==> src/rtl/packet_serializer.sv <==
// packet_serializer: latches one 288-bit packet and shifts it onto the serial
// line as preamble, start-of-frame delimiter and MSB-first payload. Each frame
// is followed by a fixed idle gap. Packets offered while busy are dropped and
// counted with a saturating counter.
module packet_serializer #(
  parameter int unsigned CLKS_PER_BIT  = 16,
  parameter int unsigned GAP_BITS      = 8,
  parameter int unsigned PREAMBLE_BITS = 16,
  parameter logic [7:0]  SFD           = 8'hD5
) (
  input  logic         clk,
  input  logic         reset_n,
  input  logic [287:0] packet,
  input  logic         packet_valid,
  output logic         ready,
  output logic         tx_en,
  output logic         tx_bit,
  output logic         done,
  output logic [7:0]   drop_count
);

  localparam logic [2:0] S_IDLE = 3'd0;
  localparam logic [2:0] S_PRE  = 3'd1;
  localparam logic [2:0] S_SFD  = 3'd2;
  localparam logic [2:0] S_PAY  = 3'd3;
  localparam logic [2:0] S_GAP  = 3'd4;

  localparam logic [15:0] TMR_LAST = 16'(CLKS_PER_BIT - 1);
  localparam logic [8:0]  PRE_LAST = 9'(PREAMBLE_BITS - 1);
  localparam logic [8:0]  SFD_LAST = 9'd7;
  localparam logic [8:0]  PAY_LAST = 9'd287;
  localparam logic [8:0]  GAP_LAST = 9'(GAP_BITS - 1);

  logic [2:0]   r_state;
  logic [15:0]  r_tmr;
  logic [8:0]   r_idx;
  logic [287:0] r_sh;
  logic         r_tx_en;
  logic         r_tx_bit;
  logic         r_done;
  logic [7:0]   r_drop;

  logic         w_ready;
  logic         w_accept;
  logic         w_busy;
  logic         w_bit_end;
  logic [8:0]   w_last_idx;
  logic         w_state_done;
  logic [2:0]   w_sfd_sel;

  assign w_ready      = (r_state == S_IDLE);
  assign w_accept     = packet_valid & w_ready;
  assign w_busy       = ~w_ready;
  // Timer wrap marks the last cycle of the current bit period.
  assign w_bit_end    = w_busy & (r_tmr == TMR_LAST);
  assign w_state_done = w_bit_end & (r_idx == w_last_idx);
  // SFD bit that follows the one currently on the line (idx 0 shows bit 7).
  assign w_sfd_sel    = 3'd6 - r_idx[2:0];

  // Index of the final bit period of each state.
  always_comb begin
    w_last_idx = 9'd0;
    case (r_state)
      S_PRE:   w_last_idx = PRE_LAST;
      S_SFD:   w_last_idx = SFD_LAST;
      S_PAY:   w_last_idx = PAY_LAST;
      S_GAP:   w_last_idx = GAP_LAST;
      default: w_last_idx = 9'd0;
    endcase
  end

  // Bit-period timer; parked at 0 when idle, so a new frame starts aligned.
  always_ff @(posedge clk or negedge reset_n) begin
    if (!reset_n) begin
      r_tmr <= 16'd0;
    end else if (!w_busy || w_bit_end) begin
      r_tmr <= 16'd0;
    end else begin
      r_tmr <= r_tmr + 16'd1;
    end
  end

  // Frame sequencer: state and per-state bit index.
  always_ff @(posedge clk or negedge reset_n) begin
    if (!reset_n) begin
      r_state <= S_IDLE;
      r_idx   <= 9'd0;
    end else begin
      case (r_state)
        S_IDLE: begin
          if (w_accept) begin
            r_state <= S_PRE;
            r_idx   <= 9'd0;
          end
        end
        S_PRE, S_SFD, S_PAY, S_GAP: begin
          if (w_state_done) begin
            r_idx <= 9'd0;
            case (r_state)
              S_PRE:   r_state <= S_SFD;
              S_SFD:   r_state <= S_PAY;
              S_PAY:   r_state <= S_GAP;
              default: r_state <= S_IDLE;
            endcase
          end else if (w_bit_end) begin
            r_idx <= r_idx + 9'd1;
          end
        end
        default: begin
          r_state <= S_IDLE;
          r_idx   <= 9'd0;
        end
      endcase
    end
  end

  // Packet shift register: loaded on accept, shifted once per payload bit so
  // bit 286 is always the next payload bit to present.
  always_ff @(posedge clk or negedge reset_n) begin
    if (!reset_n) begin
      r_sh <= '0;
    end else if (w_accept) begin
      r_sh <= packet;
    end else if (r_state == S_PAY && w_bit_end && !w_state_done) begin
      r_sh <= {r_sh[286:0], 1'b0};
    end
  end

  // Serial line: the next bit is registered at each bit-period boundary so
  // tx_bit only moves on boundaries and is 0 outside the frame.
  always_ff @(posedge clk or negedge reset_n) begin
    if (!reset_n) begin
      r_tx_bit <= 1'b0;
    end else if (w_accept) begin
      r_tx_bit <= 1'b1;
    end else if (w_bit_end) begin
      case (r_state)
        S_PRE:   r_tx_bit <= w_state_done ? SFD[7]     : ~r_tx_bit;
        S_SFD:   r_tx_bit <= w_state_done ? r_sh[287]  : SFD[w_sfd_sel];
        S_PAY:   r_tx_bit <= w_state_done ? 1'b0       : r_sh[286];
        default: r_tx_bit <= 1'b0;
      endcase
    end
  end

  // Frame enable and end-of-frame pulse.
  always_ff @(posedge clk or negedge reset_n) begin
    if (!reset_n) begin
      r_tx_en <= 1'b0;
      r_done  <= 1'b0;
    end else begin
      r_done <= (r_state == S_PAY) & w_state_done;
      if (w_accept) begin
        r_tx_en <= 1'b1;
      end else if (r_state == S_PAY && w_state_done) begin
        r_tx_en <= 1'b0;
      end
    end
  end

  // Saturating drop counter: one count per busy cycle with a packet offered.
  always_ff @(posedge clk or negedge reset_n) begin
    if (!reset_n) begin
      r_drop <= 8'd0;
    end else if (packet_valid && !w_ready && r_drop != 8'hFF) begin
      r_drop <= r_drop + 8'd1;
    end
  end

  assign ready      = w_ready;
  assign tx_en      = r_tx_en;
  assign tx_bit     = r_tx_bit;
  assign done       = r_done;
  assign drop_count = r_drop;

endmodule

==> config.mk <==
export PLATFORM = ihp-sg13g2
export DESIGN_NAME = packet_serializer
export DESIGN_NICKNAME = d
export VERILOG_FILES = /design/src/rtl/packet_serializer.sv
export SDC_FILE = /design/constraint.sdc
export NUM_CORES = 1
export LEC_CHECK = 0
export BUFFER_PORTS_ARGS = -buffer_cell sg13g2_buf_2
export CAP_MARGIN = 40
export CORE_MARGIN = 35
export CORE_UTILIZATION = 51
export DETAILED_ROUTE_END_ITERATION = 10
export PLACE_DENSITY = 0.78
export SETUP_SLACK_MARGIN = 0.5
export SKIP_LAST_GASP = 1
export SLEW_MARGIN = 20
export SYNTH_ARGS = -nofsm -noshare
export SYNTH_HDL_FRONTEND = slang
export SYNTH_SLANG_ARGS = --single-unit
export TNS_END_PERCENT = 100
==> constraint.sdc <==
create_clock -name clk -period 1.4 [get_ports clk]
set_input_delay 0.14 -clock clk [delete_from_list [all_inputs] [get_ports clk]]
set_output_delay 0.14 -clock clk [all_outputs]
set_load 0.02 [all_outputs]
# Yosys cells after proc, flatten, opt, wreduce, memory -nomap -nowiden
# Memories as Yosys holds them, arrays and structs flattened.
# Cells that the tools add are included.
# W data, S select, Z words.
[word_totals] reg_bits=327 mem_bits_ro=8 n_memories=1
[op_classes] n_addsub=4 magnitude_cmp=1 n_eq_ne=10 n_mux=21 n_bitwise=6 n_reduce_logical=16
[mem_list] name="(no name shown)" depth=8 width=1 rd=1 rd_clocked_by_memory_dff=0 wr=0 line="139" text="S_SFD: r_tx_bit <= w_state_done ? r_sh[287] : SFD[w_sfd_sel];"
[ops] operator="$mux W288" count=2
[ops] operator="$mux W9" count=3
[ops] operator="$pmux W9 S3" count=1
[ops] operator="$pmux W9 S2" count=1
[ops] operator="$add A16 B1 Y16 const B" count=1
[ops] operator="$eq A16 B4 Y1 const B" count=1
[ops] operator="$mux W16" count=1
[ops] operator="$add A9 B1 Y9 const B" count=1
[ops] operator="$eq A9 B9 Y1" count=1
[ops] operator="$pmux W3 S3" count=1
[ops] operator="$add A8 B1 Y8 const B" count=1
[ops] operator="$mux W1" count=8
[ops] operator="$ne A8 B8 Y1 const B" count=1
[ops] operator="$eq A3 B2 Y1 const B" count=2
[ops] operator="$mux W3" count=2
[ops] operator="$pmux W3 S2" count=1
[ops] operator="$reduce_bool A2 Y1" count=3
[ops] operator="$logic_and A1 B1 Y1" count=5
[ops] operator="$and A1 B1 Y1" count=4
[ops] operator="$lt A3 B4 Y1 const B" count=1
[ops] operator="$reduce_and A2 Y1" count=2
[ops] operator="$reduce_or A4 Y1" count=1
[ops] operator="$eq A3 B1 Y1 const B" count=1
[ops] operator="$eq A3 B3 Y1 const B" count=1
[ops] operator="other kinds (10)" count=12

# Depth between registers and ports, before layout
# Gate-level depths: netlist (run 1).
[logic_depth] word_depth=9 mapped_depth=12 ltp_nobuf=6

# Worst setup path before layout (run 1)
# OpenSTA, ideal clock, no wires.
[synth_timing] path_type="register -> register" from="reg r_state[2]" to="reg r_sh[218]" t_arrival_ns=1.373 required_time_ns=1.278 path_slack_ns=-0.094 stages_incl_launch_ff=13 path_buffers=6 cell_sequence="dfrbpq_1 -> buf_4 -> or3_1 -> buf_4 -> a21o_1 -> a221oi_1 -> buf_4 -> nor4_2 -> nor2_2 -> buf_8 -> buf_8 -> buf_8 -> mux2_1"
[synth_between] elab_chain_cells=8 elab_cells_between_ends=17 classes_between="5 x eq/ne; 2 x mux; 4 x bitwise; 6 x reduce/logical"
[synth_rtl] item="from (decl)" line="34" text="logic [2:0] r_state;"
[synth_rtl] item="from (signal assigned)" line="86" text="r_state <= S_IDLE;"
[synth_rtl] item="from (signal assigned)" line="92" text="r_state <= S_PRE;"
[synth_rtl] item="from (signal assigned)" line="100" text="S_PRE: r_state <= S_SFD;"
[synth_rtl] item="$eq A3 B2 Y1 / $eq A3 B3 Y1 (equally long branches)" line="63" text="case (r_state)"
[synth_rtl] item="$reduce_or A2 Y1 (no line)"
[synth_rtl] item="$pmux W9 S3" line="63"
[synth_rtl] item="$eq A9 B9 Y1" line="56" text="assign w_state_done = w_bit_end & (r_idx == w_last_idx);"
[synth_rtl] item="$and A1 B1 Y1" line="56"
[synth_rtl] item="$logic_not A1 Y1" line="124" text="end else if (r_state == S_PAY && w_bit_end && !w_state_done) begin"
[synth_rtl] item="$logic_and A1 B1 Y1" line="124"
[synth_rtl] item="$reduce_bool A2 Y1 (no line)"
[synth_rtl] item="to (signal assigned)" line="123" text="r_sh <= packet;"
[synth_rtl] item="to (signal assigned)" line="125" text="r_sh <= {r_sh[286:0], 1'b0};"
[synth_rtl] item="to (decl)" line="37" text="logic [287:0] r_sh;"
# Parallel ways exist; a longest one is shown, timed or not.
# A chain may end at the register's enable or synchronous reset.

# Final worst setup path (run 1)
[layout_timing] from="reg r_state[0]" to="reg r_sh[62]"
# Same word-level chain as after synthesis.

==> results of run 1 <==
==> layer usage <==
| layer | track usage [%] | up-vias |
|---|---|---|
| Metal2 | 20.14 | 5098 |
| Metal4 | 0.06050 | 3 |
| Metal1 | - | 5638 |
| Metal3 | 13.10 | 177 |
| Metal5 | 0 | - |
==> synthesized netlist by cell type, types with 3 or more instances <==
cell type    n
nor2_1      24
nand3b_1     3
dfrbpq_1   327
xnor2_1     11
nand3_1     14
inv_1        8
nor3_1       7
nand2_1     15
or3_1        5
buf_1       26
nand2b_1     7
and3_1       4
nand4_1      8
buf_8       24
o21ai_1     14
buf_4       11
a21oi_1      9
mux2_1     576
a21o_1       8
nor4_1       3
and2_1       4
nor2b_1      3
xor2_1      12
buf_2       19
==> stage by stage <==
| step | setup WS (ps) | setup TNS [ps] | utilization [%] |
|---|---|---|---|
| after global placement | -222.6 | -33260 | 60.54 |
| after CTS | -200.3 | -40510 | 68.42 |
| after global routing | -306.1 | -74510 | 70.29 |
| final | -246.3 | -55270 | 70.29 |
| after floorplan | -79.37 | -20060 | - |
| after detailed placement | -442.4 | -50340 | 60.55 |
==> cells by family (layout without fill, tap and decap cells) <==
| group | after synthesis | count (layout) |
|---|---|---|
| compound gates | 33 | 33 |
| xor+xnor | 23 | 23 |
| buf+inv | 90 | 695 |
| flops | 327 | 327 |
| mux | 576 | 576 |
| simple gates | 102 | 102 |
==> worst max-delay path: cells and delay by family (launching register included) <==
family                 cells  cell delay [ps]
buffers and inverters      7              640
multiplexers               1              150
AND/OR/NAND/NOR            3              260
AO/OA/AOI/OAI              2              280
flip-flops                 1              200
==> worst max path at each step <==
stage / startpoint / to / slack [ps] / cells after the start
finish: r_state[0]$_DFFE_PN0P_ / r_sh[62]$_DFFE_PN0P_ / -250 / 13
global route: r_state[0]$_DFFE_PN0P_ / r_sh[194]$_DFFE_PN0P_ / -310 / 12
CTS: r_idx[4]$_DFFE_PN0P_ / r_sh[53]$_DFFE_PN0P_ / -200 / 11
detailed placement: r_state[0]$_DFFE_PN0P_ / r_sh[110]$_DFFE_PN0P_ / -440 / 10
global placement: r_state[0]$_DFFE_PN0P_ / r_sh[99]$_DFFE_PN0P_ / -220 / 9
floorplan: r_state[2]$_DFFE_PN0P_ / r_sh[100]$_DFFE_PN0P_ / -80 / 12
==> sequential cells by signal (all words and copies together) (netlist names) <==
name	cells
tx_en	1
r_state	3
done	1
tx_bit	1
drop_count	8
r_sh	288
r_tmr	16
r_idx	9
==> area by class of cell <==
cell class,instances,area (um^2),area share [%]
Timing Repair Buffer,629,8740,22.15
Multi-Input combinational cell,734,12230,31.00
Clock buffer,57,2390,6.056
Clock inverter,1,5.443,0.01380
Inverter,8,47.17,0.1196
Sequential cell,327,16040,40.66
==> power groups by stage <==
stage / Clock (uW) / Combinational, uW / Sequential [uW]
after detailed placement: 0 / 10500 / 20300
after global placement: 0 / 10200 / 20200
after CTS: 8240 / 12100 / 20200
after floorplan: 0 / 8160 / 19700
after global routing: 8550 / 13700 / 20600
final: 8200 / 12900 / 20200
==> what timing repair did <==
| action | 4_1_cts | 5_1_grt |
|---|---|---|
| setup buffers | 39 | 30 |
| pin swaps | 30 | 29 |
| endpoints found under the hold margin | 0 | 0 |
| gates resized for setup | 159 | 70 |
| setup endpoints to repair | 328 | 331 |
==> qor.txt, run 1 <==
top_reg_cell synth: dfrbpq_1
Metal2 wire length: 35290 um
Non-Filler Instances: 1756
RePlAce Congestion: 0.5575
total power: 41320 uW
cell area after placement: 33990 um^2
placed cells: 1629
Post-CTS Hold Fix Bufs: 0
Routed WL: 64300 um
combinational family with the most area after synthesis: multiplexers
Max VDD drop: 11.90 mV
root buffer cell: buf_8
detailed placement HPWL: 48820 um
site row count: 62
clk_skew: 11.96 ps
#FFs+latches synth: 327
post-synthesis mux area share: 35.65%
commonest cells after routing, fill and taps aside: mux2_1 (576), buf_2 (341), dfrbpq_1 (314)
Syn Area/Cell: 25.47 um^2
Post-Syn Area: 29310 um^2
Startpoint Class: flop
sequential share of the synthesized area: 54.65%
WL Metal4: 1229 um
area leader, netlist: dfrbpq_1
Netlist cell types: 30
Residual DRC: 0
WP data arrival: 1850 ps
Final ANT Viol Nets: 0
initial antenna violation count: 0
largest net degree at the start of global routing: 9
hold_ws: 50.74 ps
part of the cycle the worst path needs: 117.6%
GRT Total Usage: 8.157%
critical path's slowest cell: dfrbpq_2
CTS tree: done
Final Hold Vio Count: 0
max-slew violations: 0
sw frac: 19.93%
worst hold start: packet[0]
core box area: 56130 um^2
Setup violations, final: 292
Least-Margin Pin Slew: 255.0 ps
top cells by area, synth: dfrbpq_1 (55%), mux2_1 (36%), buf_8 (1.9%)
H-tree levels: 3
Filler Cell Count: 2164
combinational cell fraction of total power: 31.2%
Vert. Die Dim: 309.7 um
failing checks: negative setup slack
Final Worst Setup Slack: -246.3 ps
CTS Buffer Depth: 3
first-pass GRT wire length: 91270 um
total global routing overflow: 0
clock share of power: 19.8%
WL per Instance: 36.62 um
hold depth: 3
number of DRC markers in iteration 0: 526
Hold/Removal Path Class: in2reg
TritonCTS buffer count: 50
via/cell ratio: 6.216
worst reg2reg setup slack: -250 ps
Starting Density: 52.22%
Rel. slew slack: 89.83%
crit-path max cell delay: 200 ps
required time of the critical path: 1600 ps
Metal3 WL: 27760 um
worst r2r src: r_state[0]$_DFFE_PN0P_
Simple-Gate Fraction of Synth Area: 3.237%
synth warn: 1
crit-path cells: o21ai_1 > buf_1 > nand3_1 > a221oi_1 > buf_2 > nor4_2 > nor2_2 > buf_8 > buf_16 > buf_16 > buf_16 > buf_16 > mux2_1
Mapped Cells: 1151
status: complete, but fails checks
Hold Crit Endpoint: r_sh[0]$_DFFE_PN0P_
Clock Latency Late Sink: 320 ps
sequential power share: 48.9%
kind of end point of the critical path: flop
highest routed layer: Metal5
Sw Pwr: 8237 uW
RSZ-0062 raised after global routing: yes
Static Leakage: 1.483 uW
CTS clk-pin slew, worst paths: 30 ps
Die ar.: 95940 um^2
WS Path Type: reg2reg
syn nets: 1442
Nets: 2041
Synth top area share: 54.65%
Clock Sinks: 327
xor/xnor cell area share of the yosys netlist: 1.139%
Power Internal: 33090 uW
# port buffers: 302
crit path time final: 1646 ps
Design Area, Final: 39460 um^2
Die Wd: 309.7 um
Compound-Gate Fraction of Synth Area: 1.157%
Top cell by count, worst path: buf_16
# IOs: 303
share of cells above drive strength 1: 33.37%
Layout area overhead: 34.60%
Max Cap Viol: 0
Reg2Reg Depth: 13
DRT Pass-1 Iters: 4
Max Freq: 0.6074 GHz
P per Cell Area: 1047 nW/um^2
Inserted Diodes: 0
most common cell after layout, fill and taps aside: mux2_1
reg2reg end: r_sh[62]$_DFFE_PN0P_
Max FO, Critical Path: 8
max-fanout violation count: 0
num tapcells: 0
vias in the first global route: 11800
vias: 10920
Power figures use the tool's default switching activity.
==> inputs of run 2 (changes only) <==
--- a/config.mk
+++ b/config.mk
@@ -10,7 +10,7 @@
 export CORE_MARGIN = 35
 export CORE_UTILIZATION = 51
 export DETAILED_ROUTE_END_ITERATION = 10
-export PLACE_DENSITY = 0.78
+export PLACE_DENSITY = 0.79
 export SETUP_SLACK_MARGIN = 0.5
 export SKIP_LAST_GASP = 1
 export SLEW_MARGIN = 20
==> run 2 against run 1 <==
The flow still finishes with violations (negative setup slack). Fmax decreased by 5.8%. Utilization decreased by 1.4 points. Critical endpoint is now r_sh[43]$_DFFE_PN0P_. Flip-flop and latch count unchanged. Largest cell class unchanged. Largest power group unchanged. Worst hold slack got worse by 4.9 ps. Clock-buffer cell count unchanged. Worst setup slack got worse by 100 ps. Non-clock buffer count decreased by 18. Via count increased by 0.37%.
==> qor.txt, run 2 (same netlist as run 1, synthesis figures left out) <==
first-pass GRT wire length: 92490 um
vias: 10960
WL Metal4: 1817 um
Metal3 WL: 27540 um
WL per Instance: 37.00 um
Clock Sinks: 327
Layout Utilization: 68.91%
Residual DRC: 0
part of the cycle the worst path needs: 124.9%
Die Wd: 309.7 um
num tapcells: 0
combinational cell fraction of total power: 30.7%
sw frac: 19.93%
Final Hold Vio Count: 0
most common cell after layout, fill and taps aside: mux2_1
status: complete, but fails checks
clock share of power: 20.0%
Clock Latency Late Sink: 320 ps
Die ar.: 95940 um^2
max-fanout violation count: 0
number of DRC markers in iteration 0: 513
Largest register FFs: 288
initial antenna violation count: 0
WS Path Type: reg2reg
DRT Pass-1 Iters: 5
worst hold start: packet[0]
Rel. slew slack: 88.89%
Least-Margin Pin Slew: 278.5 ps
Max Cap Viol: 0
failing checks: negative setup slack
Final Worst Setup Slack: -348.5 ps
share of cells above drive strength 1: 32.62%
worst r2r src: r_state[0]$_DFFE_PN0P_
Max VDD drop: 11.08 mV
RePlAce Congestion: 0.5629
kind of end point of the critical path: flop
clk_skew: 11.83 ps
WP data arrival: 1940 ps
P per Cell Area: 1059 nW/um^2
TritonCTS buffer count: 50
Filler Cell Count: 2253
Max FO, Critical Path: 8
Vert. Die Dim: 309.7 um
Post-CTS Hold Fix Bufs: 0
CTS tree: done
CTS Buffer Depth: 3
top flop regs: r_sh (288), r_tmr (16), r_idx (9)
RSZ-0062 raised after global routing: yes
CTS clk-pin slew, worst paths: 30 ps
Max Freq: 0.5719 GHz
sequential power share: 49.3%
site row count: 62
Setup violations, final: 301
core box area: 56130 um^2
Starting Density: 52.22%
Inserted Diodes: 0
pre-CTS setup slack: -426.9 ps
Layout area overhead: 31.96%
Power Internal: 32800 uW
crit path from: r_state[0]$_DFFE_PN0P_
total global routing overflow: 0
Final ANT Viol Nets: 0
Hold/Removal Path Class: in2reg
via/cell ratio: 6.304
crit path time final: 1748 ps
required time of the critical path: 1600 ps
vias in the first global route: 11940
Biggest register: r_sh
root buffer cell: buf_8
# port buffers: 302
Metal2 wire length: 34950 um
detailed placement HPWL: 48760 um
Sw Pwr: 8165 uW
max-slew violations: 0
H-tree levels: 3
Routed WL: 64300 um
largest net degree at the start of global routing: 9
# IOs: 303
Startpoint Class: flop
Nets: 2023
GRT Total Usage: 8.273%
Static Leakage: 1.504 uW
commonest cells after routing, fill and taps aside: mux2_1 (576), buf_2 (346), dfrbpq_1 (318)
==> run 2: critical path: stages, from the launching register on <==
cell and delay [ps]:
dfrbpq_2 210, o21ai_1 120, buf_2 110, a21o_1 120, a221oi_1 260, nor4_2 130
nor2_2 130, buf_2 120, buf_8 90, buf_8 90, buf_2 90, mux2_1 150
==> run 2: final timing paths <==
kind                                             end  slack [ps]  cells past startpoint
max in group asynchronous       r_sh[41]$_DFFE_PN0P_         700                      4
max                             r_sh[43]$_DFFE_PN0P_        -350                     11
max reg2reg                     r_sh[43]$_DFFE_PN0P_        -350                     11
min reg2reg                drop_count[3]$_DFFE_PN0P_         300                      1
min                              r_sh[0]$_DFFE_PN0P_          50                      3
min in group asynchronous         r_tmr[0]$_DFF_PN0_         180                      2
==> run 2: timing repair <==
| item | CTS | global route |
|---|---|---|
| gates resized for setup | 129 | 59 |
| setup buffers | 45 | 28 |
| pin swaps | 34 | 14 |
| setup endpoints to repair | 328 | 331 |
| gates cloned | 0 | 0 |
==> run 2: cell type report <==
cell class              count  area, um^2  share of cell area, %
multi-input cells         734       12210                  31.55
clock buffers              57        2390                  6.177
inverters                   8       48.99                 0.1266
repair buffers            611        7998                  20.68
flip-flops and latches    327       16040                  41.45
clock inverters             1       5.443                0.01407
==> run 2: through the flow <==
| stage | setup TNS [ps] | cells | hold slack [ps] | total power, uW | instance area, um^2 |
|---|---|---|---|---|---|
| floorplan | -20060 | 1151 | 237.0 | 27870 | 29450 |
| global placement | -46450 | 1605 | 281.1 | 30250 | 33750 |
| detailed placement | -62010 | 1607 | 282.4 | 30680 | 33770 |
| CTS | -48710 | 1710 | 7.802 | 40400 | 38020 |
| global route | -127830 | 1738 | 11.59 | 42410 | 38680 |
| finish | -90970 | 1738 | 45.84 | 40960 | 38680 |
==> run 2: layer usage <==
layer   vias up  track usage [%]  share of wire [%]
Metal5        -                0                  0
Metal4        0           0.1512                2.8
Metal3      234            13.02                 43
Metal2     5123            20.67                 54
Metal1     5599                -                  -
==> run 2: power by group through the flow <==
stage	sequential (uW)	clock (uW)	combinational, uW
2_1_floorplan	19700	0	8160
3_3_place_gp	20200	0	10100
3_5_place_dp	20300	0	10400
4_1_cts	20200	8260	11900
5_1_grt	20500	8570	13300
6_report	20200	8190	12600
==> inputs of run 3 (changes only) <==
--- a/config.mk
+++ b/config.mk
@@ -7,10 +7,11 @@
 export LEC_CHECK = 0
 export BUFFER_PORTS_ARGS = -buffer_cell sg13g2_buf_2
 export CAP_MARGIN = 40
-export CORE_MARGIN = 35
-export CORE_UTILIZATION = 51
+export CORE_MARGIN = 22
+export CORE_UTILIZATION = 52
+export CTS_BUF_LIST = sg13g2_buf_8
 export DETAILED_ROUTE_END_ITERATION = 10
-export PLACE_DENSITY = 0.79
+export PLACE_DENSITY = 0.8
 export SETUP_SLACK_MARGIN = 0.5
 export SKIP_LAST_GASP = 1
 export SLEW_MARGIN = 20
==> run 3 against run 2 <==
The run still ends with negative setup slack unresolved. Sequential share of layout area up 0.75 points. Cell count rose by 0.40%. Highest routed layer unchanged. Critical path depth grew 5. Die area fell by 17%. Cell area is 1.8% lower. Via count shrank 2.0%. Clock-buffer cell count unchanged. First-iteration DRC count fell by 12%. Combinational power about the same.
==> qor.txt, run 3 (same netlist as run 1, synthesis figures left out) <==
status: complete, but fails checks
failing checks: negative setup slack
WL Metal4: 942 um
Crit path max-delay family: buffers and inverters
Starting Density: 52.75%
largest net degree at the start of global routing: 9
Max Freq: 0.5385 GHz
GRT Total Usage: 9.380%
kind of end point of the critical path: flop
Layout Utilization: 68.37%
cell area after placement: 34010 um^2
TritonCTS buffer count: 50
Max VDD drop: 18.61 mV
Top cell by count, worst path: buf_1
Nets: 2030
part of the cycle the worst path needs: 132.6%
CTS clk-pin slew, worst paths: 30 ps
Least-Margin Pin Slew: 243.1 ps
H-tree levels: 3
crit-path max cell delay: 210 ps
Metal2 wire length: 32260 um
vias: 10730
Inserted Diodes: 0
Hold/Removal Path Class: in2reg
Die ar.: 79200 um^2
CP bufs+invs: 10
share of cells above drive strength 1: 31.98%
Clock Sinks: 327
Startpoint Class: flop
max-slew violations: 0
Largest register FFs: 288
site row count: 62
root buffer cell: buf_8
max-fanout violation count: 0
DRT Pass-1 Iters: 4
P per Cell Area: 1000 nW/um^2
clk_skew: 14.79 ps
vias in the first global route: 11890
WS Path Type: reg2reg
multi-input logic area: 12190 um^2
placed cells: 1623
Max Cap Viol: 0
RePlAce Congestion: 0.5795
Die Wd: 281.4 um
# IOs: 303
top flop regs: r_sh (288), r_tmr (16), r_idx (9)
Non-Filler Instances: 1745
initial antenna violation count: 0
Clock Latency Late Sink: 290 ps
most common cell after layout, fill and taps aside: mux2_1
Final Hold Vio Count: 0
Max FO, Critical Path: 5
Setup TNS: -79000 ps
number of DRC markers in iteration 0: 451
Static Leakage: 1.480 uW
Residual DRC: 0
hold_ws: 87.82 ps
CTS Buffer Depth: 3
RSZ-0062 raised after global routing: yes
Design Area, Final: 38000 um^2
crit path time final: 1857 ps
Routed WL: 58940 um
detailed placement HPWL: 44610 um
crit-path cells: o21ai_1 > nand3_1 > a221oi_1 > buf_1 > buf_2 > buf_1 > buf_2 > buf_2 > buf_1 > buf_1 > buf_1 > buf_2 > buf_8 > nand3_1 > xnor2_1 > nor2_1
required time of the critical path: 1560 ps
total global routing overflow: 0
Vert. Die Dim: 281.4 um
Setup violations, final: 292
WP data arrival: 2020 ps
Biggest register: r_sh
num tapcells: 0
Final Worst Setup Slack: -457.1 ps
Final ANT Viol Nets: 0
first-pass GRT wire length: 87700 um
Rel. slew slack: 90.31%
critical path's slowest cell: a221oi_1
Metal3 WL: 25730 um
commonest cells after routing, fill and taps aside: mux2_1 (576), buf_2 (345), dfrbpq_1 (317)
# port buffers: 302
CTS tree: done
WL per Instance: 33.78 um
core box area: 55570 um^2
register area: 16040 um^2
via/cell ratio: 6.151
Post-CTS Hold Fix Bufs: 0
Layout area overhead: 29.62%
Filler Cell Count: 2290
-- run 3: changes by cell type in the layout (fill, tap and decap cells not counted), sizes merged --
cell,previous run,this run
buf,668,675
-- run 3: report_power, final --
part | internal (uW) | switching (uW)
sequential | 18600 | 1530
combinational | 8710 | 3820
clock | 3000 | 2310
total | 30300 | 7650
-- run 3: repair_timing --
action | 4_1_cts | 5_1_grt
resized for setup | 170 | 15
endpoints found under the setup margin | 328 | 329
endpoints found under the hold margin | 0 | 0
pin swaps | 32 | 19
setup buffers | 46 | 18
-- run 3: cell type report --
class	count	area share, %
Multi-Input combinational cell	734	32.08
Clock inverter	1	0.01433
Clock buffer	57	3.539
Sequential cell	327	42.21
Inverter	8	0.1146
Timing Repair Buffer	618	22.05
-- run 3: path summary, 6_finish.rpt --
path                                                 from                         to  depth (start not counted)  slack (ps)
worst max-delay path               r_state[1]$_DFFE_PN0P_     r_state[1]$_DFFE_PN0P_                         16        -460
worst min-delay path                            packet[0]        r_sh[0]$_DFFE_PN0P_                          3          90
worst max register to register     r_state[1]$_DFFE_PN0P_     r_state[1]$_DFFE_PN0P_                         16        -460
worst min register to register  drop_count[4]$_DFFE_PN0P_  drop_count[4]$_DFFE_PN0P_                          1         300
max in group asynchronous                         reset_n      r_sh[216]$_DFFE_PN0P_                          4         730
min in group asynchronous                         reset_n        r_sh[6]$_DFFE_PN0P_                          1         110
-- run 3: worst min-delay path, cell delays in order --
cell and delay, ps:
buf_2 60, and2_1 70, a21o_1 80
-- run 3: through the flow --
stage | total power [uW] | worst slack (ps)
4_1_cts | 37870 | -250.5
3_5_place_dp | 30790 | -637.8
3_3_place_gp | 30380 | -131.3
5_1_grt | 39470 | -568.1
6_report | 38000 | -457.1
2_1_floorplan | 27870 | -79.37
-- run 3: layer usage --
metal | GRT usage, % | vias to the layer above | share of wire (%)
Metal1 | - | 5618 | -
Metal2 | 23.23 | 4982 | 55
Metal3 | 14.94 | 134 | 44
Metal4 | 0.2260 | 0 | 1.6
Metal5 | 0 | - | 0
